===== config.mk =====
export PLATFORM = ihp-sg13g2
export DESIGN_NAME = cache_mem_arbiter
export DESIGN_NICKNAME = d
export VERILOG_FILES = /design/src/rtl/cache_mem_arbiter_pkg.sv /design/src/rtl/arb_watchdog.sv /design/src/rtl/cache_mem_arbiter.sv
export SDC_FILE = /design/constraint.sdc
export NUM_CORES = 1
export LEC_CHECK = 0
export BUFFER_PORTS_ARGS = -buffer_cell sg13g2_buf_2
export CELL_PAD_IN_SITES_DETAIL_PLACEMENT = 0
export CELL_PAD_IN_SITES_GLOBAL_PLACEMENT = 1
export CORE_AREA = 22 22 142 145
export DETAILED_ROUTE_END_ITERATION = 8
export DIE_AREA = 0 0 164 167
export GPL_TIMING_DRIVEN = 0
export HOLD_SLACK_MARGIN = 0.03
export PLACE_DENSITY_LB_ADDON = 0.08
export SYNTH_ARGS = -nofsm -noshare
export SYNTH_HDL_FRONTEND = slang
export SYNTH_SLANG_ARGS = --single-unit

===== constraint.sdc =====
create_clock -name CLK -period 1.1 [get_ports CLK]
set_input_delay 0.055 -clock CLK [delete_from_list [all_inputs] [get_ports CLK]]
set_output_delay 0.055 -clock CLK [all_outputs]
set_load 0.1 [all_outputs]

===== src/rtl/cache_mem_arbiter_pkg.sv =====
// Shared types for the cache-to-RAM arbiter: RAM handshake states, the word
// type and the arbitration owner encoding.
package cache_mem_arbiter_pkg;

    typedef logic [31:0] word_t;

    typedef enum logic [1:0] {
        FREE   = 2'd0,
        BUSY   = 2'd1,
        ACCESS = 2'd2,
        ERROR  = 2'd3
    } ramstate_t;

    typedef enum logic [1:0] {
        ARB_NONE = 2'd0,
        ARB_D    = 2'd1,
        ARB_I    = 2'd2
    } arb_owner_t;

    localparam int STARVE_LIMIT_DEFAULT = 8;
    localparam int TIMEOUT_DEFAULT      = 64;

    // True when RAM reports that the driven access completes this cycle.
    function automatic logic isAccess(input ramstate_t state);
        return state == ACCESS;
    endfunction

endpackage


===== src/rtl/arb_watchdog.sv =====
// Counts cycles a RAM request is held without completing and raises a sticky
// error once the wait gets too long or RAM itself reports an error.
module arb_watchdog
    import cache_mem_arbiter_pkg::*;
#(
    parameter int TIMEOUT = TIMEOUT_DEFAULT
) (
    input  logic clk_i,
    input  logic rst_ni,
    input  logic active_i,
    input  logic done_i,
    input  logic ramerr_i,
    output logic err_o
);

    localparam int CW = (TIMEOUT > 2) ? $clog2(TIMEOUT) : 1;
    localparam logic [CW-1:0] CNT_MAX = CW'(TIMEOUT - 1);

    logic [CW-1:0] count_q, count_d;
    logic          err_q, err_d;

    // Next wait count (saturating) and sticky error; any idle or completing cycle restarts the count.
    always_comb begin
        count_d = '0;
        if (active_i && !done_i) begin
            count_d = (count_q == CNT_MAX) ? count_q : count_q + 1'b1;
        end
        err_d = err_q | (count_d == CNT_MAX) | (active_i & ramerr_i);
    end

    // Counter and error flag registers, cleared only by reset.
    always_ff @(posedge clk_i or negedge rst_ni) begin
        if (!rst_ni) begin
            count_q <= '0;
            err_q   <= 1'b0;
        end else begin
            count_q <= count_d;
            err_q   <= err_d;
        end
    end

    assign err_o = err_q;

endmodule


===== src/rtl/cache_mem_arbiter.sv =====
// Memory-side responder for the icache/dcache pair: picks one cache request
// per transaction, drives the single RAM port and returns wait/data.
// Dcache has priority unless icache has been starved for STARVE_LIMIT grants.
module cache_mem_arbiter
    import cache_mem_arbiter_pkg::*;
#(
    parameter int STARVE_LIMIT = STARVE_LIMIT_DEFAULT,
    parameter int TIMEOUT      = TIMEOUT_DEFAULT
) (
    input  logic        CLK,
    input  logic        nRST,
    input  logic        iREN,
    input  logic [31:0] iaddr,
    input  logic        dREN,
    input  logic        dWEN,
    input  logic [31:0] daddr,
    input  logic [31:0] dstore,
    output logic        iwait,
    output logic        dwait,
    output logic [31:0] iload,
    output logic [31:0] dload,
    output logic        ramREN,
    output logic        ramWEN,
    output logic [31:0] ramaddr,
    output logic [31:0] ramstore,
    input  logic [31:0] ramload,
    input  logic [1:0]  ramstate,
    output logic        err
);

    localparam int SW = $clog2(STARVE_LIMIT + 1);
    localparam logic [SW-1:0] STARVE_MAX = SW'(STARVE_LIMIT);

    arb_owner_t owner_q, owner_d;
    logic [SW-1:0] starve_q, starve_d;
    logic dReq, starveOverride, grantD, grantI, ramAccess;

    assign dReq      = dREN | dWEN;
    assign ramAccess = isAccess(ramstate_t'(ramstate));

    // Effective owner this cycle: a held owner keeps the port while it requests; otherwise dcache wins unless icache is starved.
    always_comb begin
        starveOverride = (starve_q == STARVE_MAX) && iREN;
        grantD = 1'b0;
        grantI = 1'b0;
        if (nRST) begin
            case (owner_q)
                ARB_D:   grantD = dReq;
                ARB_I:   grantI = iREN;
                default: begin
                    grantD = dReq && !starveOverride;
                    grantI = !grantD && iREN;
                end
            endcase
        end
    end

    // Next owner: a completion or a dropped request returns to ARB_NONE, otherwise the granted cache is held.
    always_comb begin
        owner_d = ARB_NONE;
        if (!ramAccess) begin
            if (grantD) begin
                owner_d = ARB_D;
            end else if (grantI) begin
                owner_d = ARB_I;
            end
        end
    end

    // Starvation count of dcache completions that happened while icache was waiting.
    always_comb begin
        starve_d = starve_q;
        if (!iREN || (grantI && ramAccess)) begin
            starve_d = '0;
        end else if (grantD && ramAccess && (starve_q != STARVE_MAX)) begin
            starve_d = starve_q + 1'b1;
        end
    end

    // Owner and starvation registers.
    always_ff @(posedge CLK or negedge nRST) begin
        if (!nRST) begin
            owner_q  <= ARB_NONE;
            starve_q <= '0;
        end else begin
            owner_q  <= owner_d;
            starve_q <= starve_d;
        end
    end

    assign ramREN   = grantD ? (dREN & ~dWEN) : grantI;
    assign ramWEN   = grantD & dWEN;
    assign ramaddr  = grantI ? iaddr : daddr;
    assign ramstore = dstore;
    assign iload    = ramload;
    assign dload    = ramload;
    assign iwait    = ~(grantI & ramAccess);
    assign dwait    = ~(grantD & ramAccess);

    arb_watchdog #(
        .TIMEOUT (TIMEOUT)
    ) uWatchdog (
        .clk_i    (CLK),
        .rst_ni   (nRST),
        .active_i (grantD | grantI),
        .done_i   (ramAccess),
        .ramerr_i (ramstate_t'(ramstate) == ERROR),
        .err_o    (err)
    );

endmodule


==> impl_results.md, run 1 <==
- Metal4 WL post-DR: around 80 um
- DR vias/cell: 4.51
- Die H: roughly 170 um
- Max Cap Viol: 0
- Post-layout net count: slightly below 600
- Fmax: 736 MHz
- Worst slack, placed: -786 ps
- Metal2 wire length: between 8 and 9 mm
- Seq/Total Area, Yosys: around a quarter
- Area Growth Syn to Fin: 114%
- Crit path kind: reg -> out
- Synth area leaders: buf_1, dfrbpq_1, mux2_1
- Failing checks: negative setup slack
- Routed WL: about 14 mm
- WHS: approximately 120 ps
- Compound-Gate Fraction of Synth Area: a little under 8%
- Yosys reg bits: 13
- Slew Limit Fails: 0
- Die X: around 160 um
- Hold Buf Count CTS: 0
- Num rows: 32
- Post-Syn Area: around 2700 um^2
- Clk root buf: buf_4
- Post-synth cell types: 26
- Period utilisation layout: 124%
- Critical R2R Launch: starve_q[3]
- CP Max Fanout: 7
- Outcome: complete, but fails checks
- Initial drt markers: 130
- Post-synth top cells: buf_1, mux2_1, dfrbpq_1, nor2_1, o21ai_1
- DP HPWL: roughly 13 mm
- PD cells: about 430 nW/um^2
- Post-Syn Nets: about 350
- Share of layout cells above drive strength 1: between 50% and 60%
- Unrepaired setup endpoints after global routing: yes
- Simple-Gate Fraction of Synth Area: between 10% and 20%
- Final setup viols: 38
- Vias: around 2000
- Syn Inst Count: around 220
- I/O Buffers: a little over 200
- Number of global-route vias before repair: ~2000
- Top-count cell post-synth: buf_1
- Mean post-synth cell area: around 12 um^2
- Clock-pin slew on the worst setup and hold paths: roughly 50 ps
- Mux contribution to synthesized area: between 20% and 30%
- Worst Hold End: starve_q[2]
- Critical Path End Type: primary output
- Global-route wire length before repair: 18.3 mm
- CTS Buf Count: 3
- Peak VDD IR: a little under 0.005 V
- Xor and xnor fraction of the mapped netlist area: under 10%
- Core footprint: ~14000 um^2
- Worst Hold Path Cells: 3
- I/O pins: about 270
- CTS tree: done
- Flop2flop setup slack: -140 ps
- Initial antenna violation count: 0
- Worst hold path class: in -> reg
- Final worst slack: -259 ps
- Reg-to-Reg End: starve_q[2]
- Pins over their fanout limit: 0
- R2R cell count: 9
- Die ar.: 27400 um^2
- YS warnings: 1
- Cell taking the most area after synthesis: buf_1
- Worst hold start: ramstate[0]
- Worst setup SP type: flop
- Ant diodes: 0
- Final instance area: 5710 um^2
- Final RePlAce weighted congestion: around 0.64
- Gr usage total: 6.27%
- Clock Tree Buf Depth: 2
- Worst Path Arrival: 1300 ps
- WL per Instance: between 30 and 40 um
- Fin. Hold Viols: 0
- Pre-antenna DRT Iters: 4
- GR Overflow Total: 0
- Starting Density: between 15 and 20%
- Metal3 wire length: between 5 and 6 mm
- Placed instance area: between 4000 and 5000 um^2
- Largest net degree at the start of global routing: 9
- Final antenna-violating net count: 0
- Req. time, crit path: approximately 1000 ps
- Leak Pwr: a little over 0.6 uW
- Final Critical Period: around 1400 ps
- Combinational family with the most area after synthesis: buffers and inverters
- Slew headroom: approximately nine tenths
- Share of the synthesized area in the top cell type: between 20% and 30%
- Worst Tran Pin Value: between 200 and 300 ps
- Primary FF master, synth: dfrbpq_1
- H-tree Lvls: 1
- Clock latency on the worst-skew pair: about 180 ps
- Clock sink count: 13
- Remaining DRCs: 0
- Layout Skew: 1.78 ps
- N_taps: 0
-- power breakdown --
group	switching (uW)	internal [uW]
Sequential	7.31	646
Clock	109	104
Combinational	1090	483
Total	1200	1230
-- worst max-delay path, cell delays in order (launching register included) --
cell	delay [ps]
dfrbpq_2	200
nand2b_1	80
nand3_1	120
nor2_2	160
buf_16	120
buf_16	70
buf_16	70
mux2_2	190
buf_16	100
-- metrics by stage --
| stage | util (%) | std cells | total power [uW] | setup TNS, ps |
|---|---|---|---|---|
| after floorplan | - | 216 | 1740 | -272 |
| after global placement | 31.9 | 419 | 2060 | -6440 |
| after detailed placement | 32.3 | 427 | 2060 | -23370 |
| after CTS | 38.6 | 442 | 2440 | -8740 |
| after global routing | 39.5 | 445 | 2510 | -11840 |
| final | 39.5 | 445 | 2440 | -8210 |
-- metal layers --
layer	vias up	track usage [%]	share of wire [%]
Metal1	1095	-	-
Metal2	893	17.3	58
Metal3	18	8.71	41
Metal4	0	0	0.58
Metal5	-	0	0
-- cell usage in the layout, fill, tap and decap left out, types with 2 or more instances in the layout --
cell type / instances
a21oi_1: 6
inv_1: 6
buf_2: 168
nand2_1: 4
nor2_1: 8
buf_1: 112
o21ai_1: 7
buf_4: 3
and2_1: 3
buf_8: 35
nor2_2: 3
nand2b_1: 4
buf_16: 12
or3_1: 3
nand3_1: 4
nand4_1: 5
or2_1: 2
a21o_1: 2
mux2_2: 32
a221oi_1: 4
nor2b_2: 2
dfrbpq_1: 8
dfrbpq_2: 5
-- timing repair --
action                                  in CTS  in global routing
pin swaps                                    5                  7
endpoints found under the setup margin      38                 38
resized for setup                           98                  9
setup buffers                               12                  5
endpoints found under the hold margin        0                  0
-- worst max path at each step --
stage,from,end,cells after the start
finish,owner_q[1],ramaddr[27],8
global route,owner_q[1],ramaddr[27],8
CTS,starve_q[3],ramaddr[27],8
detailed placement,starve_q[3],ramaddr[7],9
global placement,starve_q[3],ramaddr[7],7
floorplan,starve_q[3],ramREN,6
-- cell type report --
| cell class | instances | area (um^2) |
|---|---|---|
| Inverter | 5 | 27.2 |
| Fill cell | 948 | 8750 |
| Buffer | 101 | 847 |
| Clock buffer | 3 | 43.5 |
| Clock inverter | 1 | 5.44 |
| Sequential cell | 13 | 646 |
| Multi-Input combinational cell | 96 | 1280 |
| Timing Repair Buffer | 226 | 2860 |
-- sequential cells by signal, indices dropped and copies added (netlist names) --
register and cells:
owner_q 2, starve_q 4, uWatchdog.err_o 1, uWatchdog.count_q 6
-- logic make-up (layout without fill, tap and decap cells) --
| logic type | count (synthesis) | in the layout |
|---|---|---|
| AND/OR/NAND/NOR | 42 | 42 |
| AO/OA/AOI/OAI | 20 | 20 |
| multiplexers | 32 | 32 |
| flip-flops | 13 | 13 |
| XOR/XNOR | 2 | 2 |
| buffers and inverters | 107 | 336 |
Power figures use the tool's default switching activity.
==> inputs of run 2 (changes only) <==
RECOVER_POWER = 50   (was not set)
==> run 2 against run 1 <==
The flow still finishes with violations (negative setup slack); utilization decreased by 0.64 points; clock skew about the same; cell count unchanged; sequential share of layout area increased by 0.19 points; routed wire length decreased by 0.29%; sequential cell count unchanged; worst hold slack unchanged; largest cell class unchanged.
==> impl_results.md, run 2 (same netlist as run 1, synthesis figures left out) <==
- Outcome: complete, but fails checks
- Failing checks: negative setup slack
- Clock sink count: 13
- Fin. Hold Viols: 0
- Sw Ratio: between 40% and 50%
- Die H: around 170 um
- Remaining DRCs: 0
- Layout Skew: between 1.5 and 2 ps
- Worst setup SP type: flop
- Num rows: 32
- Clk root buf: buf_4
- Final worst slack: -258 ps
- Pint: 1210 uW
- NetSw: 1200 uW
- Final setup viols: 38
- Commonest cells after routing, fill and taps aside: buf_1, buf_2, buf_8
- Leak Pwr: 0.602 uW
- Clock Power Share: just under 9%
- Share of layout cells above drive strength 1: between 40% and 50%
- CP Max Fanout: 7
- Metal3 Track Usage GR: just under 9%
- Worst Tran Pin Value: approximately 440 ps
- Number of global-route vias before repair: approximately 2000
- Core footprint: approximately 14000 um^2
- Pins over their fanout limit: 0
- DP HPWL: 12.7 mm
- PD cells: 429 nW/um^2
- I/O pins: 268
- Instance count on the critical path: 8
- FF/Latch Area: around 650 um^2
- Worst Path Buf+Inv: 4
- Worst hold path class: in -> reg
- Largest net degree at the start of global routing: 9
- Ant diodes: 0
- Metal2 Track Usage GR: between 15 and 20%
- CTS Buf Count: 3
- Peak VDD IR: 0.00384 V
- Hold Buf Count CTS: 0
- Metal4 Usage GRT: 0%
- Die ar.: around 27000 um^2
- Worst slack, placed: -786 ps
- DR vias/cell: roughly 4.5
- Crit path cell chain: nand2b_1 > nand3_1 > nor2_2 > buf_16 > buf_16 > buf_16 > mux2_2 > buf_16
- Fmax: 736 MHz
- Top reg by flops: uWatchdog.count_q
- Req. time, crit path: between 1000 and 1500 ps
- Global routing's busiest layer: Metal2
- Worst Path Arrival: between 1000 and 1500 ps
- Most frequent CP cell: buf_16
- H-tree Lvls: 1
- FILL cells: around 980
- Initial antenna violation count: 0
- Final antenna-violating net count: 0
- Starting Density: 18.4%
- Final instance area: approximately 5600 um^2
- Placed instance area: 4660 um^2
- Number of flip-flops in the largest register: 6
- Post-layout net count: between 500 and 600
- N_taps: 0
- Max Cap Viol: 0
- Unrepaired setup endpoints after global routing: yes
- Pre-antenna DRT Iters: 4
- Routed WL: 14.0 mm
- Worst stage delay on the critical path: about 200 ps
- Initial drt markers: roughly 160
- Clock-pin slew on the worst setup and hold paths: roughly 50 ps
- Gr usage total: between 6 and 7%
- Crit path to: ramaddr[27]
- CTS tree: done
- Worst Setup SP: owner_q[1]
- Final Critical Period: 1360 ps
- Global-route wire length before repair: around 18 mm
- Seq pwr share: between 20 and 30%
- Clock Tree Buf Depth: 2
- Slew Limit Fails: 0
- WL per Instance: around 31 um
- Critical R2R Launch: starve_q[3]
- Flop2flop setup slack: -140 ps
- Vias: slightly above 2000
- Combinational Power Share: between 60% and 70%
- Most common cell after layout, fill and taps aside: buf_1
- Biggest regs: uWatchdog.count_q: 6 flops, starve_q: 4 flops, owner_q: 2 flops
- GR Overflow Total: 0
- R2R cell count: 9
- Area Growth Syn to Fin: 111%
- Die X: 164 um
- Reg-to-Reg End: starve_q[2]
- Slew headroom: approximately 82%
- Multi-input gate area: 1280 um^2
- Critical Path End Type: primary output
- Crit path kind: reg -> out
- Clock latency on the worst-skew pair: about 180 ps
- CP max-delay cell: dfrbpq_2
- Final RePlAce weighted congestion: between 0.6 and 0.7
- Period utilisation layout: 123%
- I/O Buffers: ~200
- Delay-heaviest family, CP: simple AND/OR/NAND/NOR gates
[run 2: changes by cell type in the layout (fill, tap and decap cells not counted)]
cell,delta
buf_2,-51
buf_1,+51
[run 2: cell type report]
class                   instances  share of cell area [%]
repair buffers                226                    49.2
multi-input cells              96                    22.8
plain buffers                 101                    15.1
flip-flops and latches         13                    11.5
clock buffers                   3                   0.775
inverters                       5                   0.484
clock inverters                 1                  0.0969
[run 2: timing repair]
action	CTS	global route
setup buffers	12	5
pin swaps	5	7
setup endpoints to repair	38	38
resized for setup	98	9
[run 2: worst reg2reg max path, stage delays in order (launching register included)]
cell and delay (ps):
dfrbpq_2 190, nor2b_2 80, a221oi_1 190, nor2_2 120, buf_16 110, buf_16 80, buf_16 70, buf_16 70
buf_8 70, a221oi_1 120
[run 2: worst min path at each step]
stage	from	cells after the start	slack (ps)	endpoint
6_report	ramstate[0]	3	120	starve_q[2]
5_1_grt	iREN	3	120	starve_q[0]
4_1_cts	ramstate[0]	3	110	starve_q[2]
3_5_place_dp	uWatchdog.err_o	1	280	uWatchdog.err_o
3_3_place_gp	iREN	3	280	owner_q[1]
2_1_floorplan	nRST	0	150	owner_q[0]
[run 2: per-layer routing]
metal / wire, um / vias up
Metal4: 80 / 0
Metal1: - / 1095
Metal5: 0 / -
Metal3: 5770 / 18
Metal2: 8130 / 905
[run 2: through the flow]
step                utilization [%]  power [uW]  std cells  setup TNS, ps  hold WS, ps
floorplan                         -        1740        216           -272          152
global placement               31.9        2060        419          -6440          276
detailed placement             32.3        2060        427         -23370          281
CTS                            38.6        2440        442          -8740          110
global route                   38.9        2490        445         -11840          122
finish                         38.9        2410        445          -8210          115
[run 2: power groups by stage]
stage / sequential [uW] / combinational [uW] / clock [uW]
after floorplan: 662 / 1080 / 0
after global placement: 661 / 1400 / 0
after detailed placement: 661 / 1400 / 0
after CTS: 652 / 1560 / 220
after global routing: 653 / 1590 / 239
final: 653 / 1550 / 214
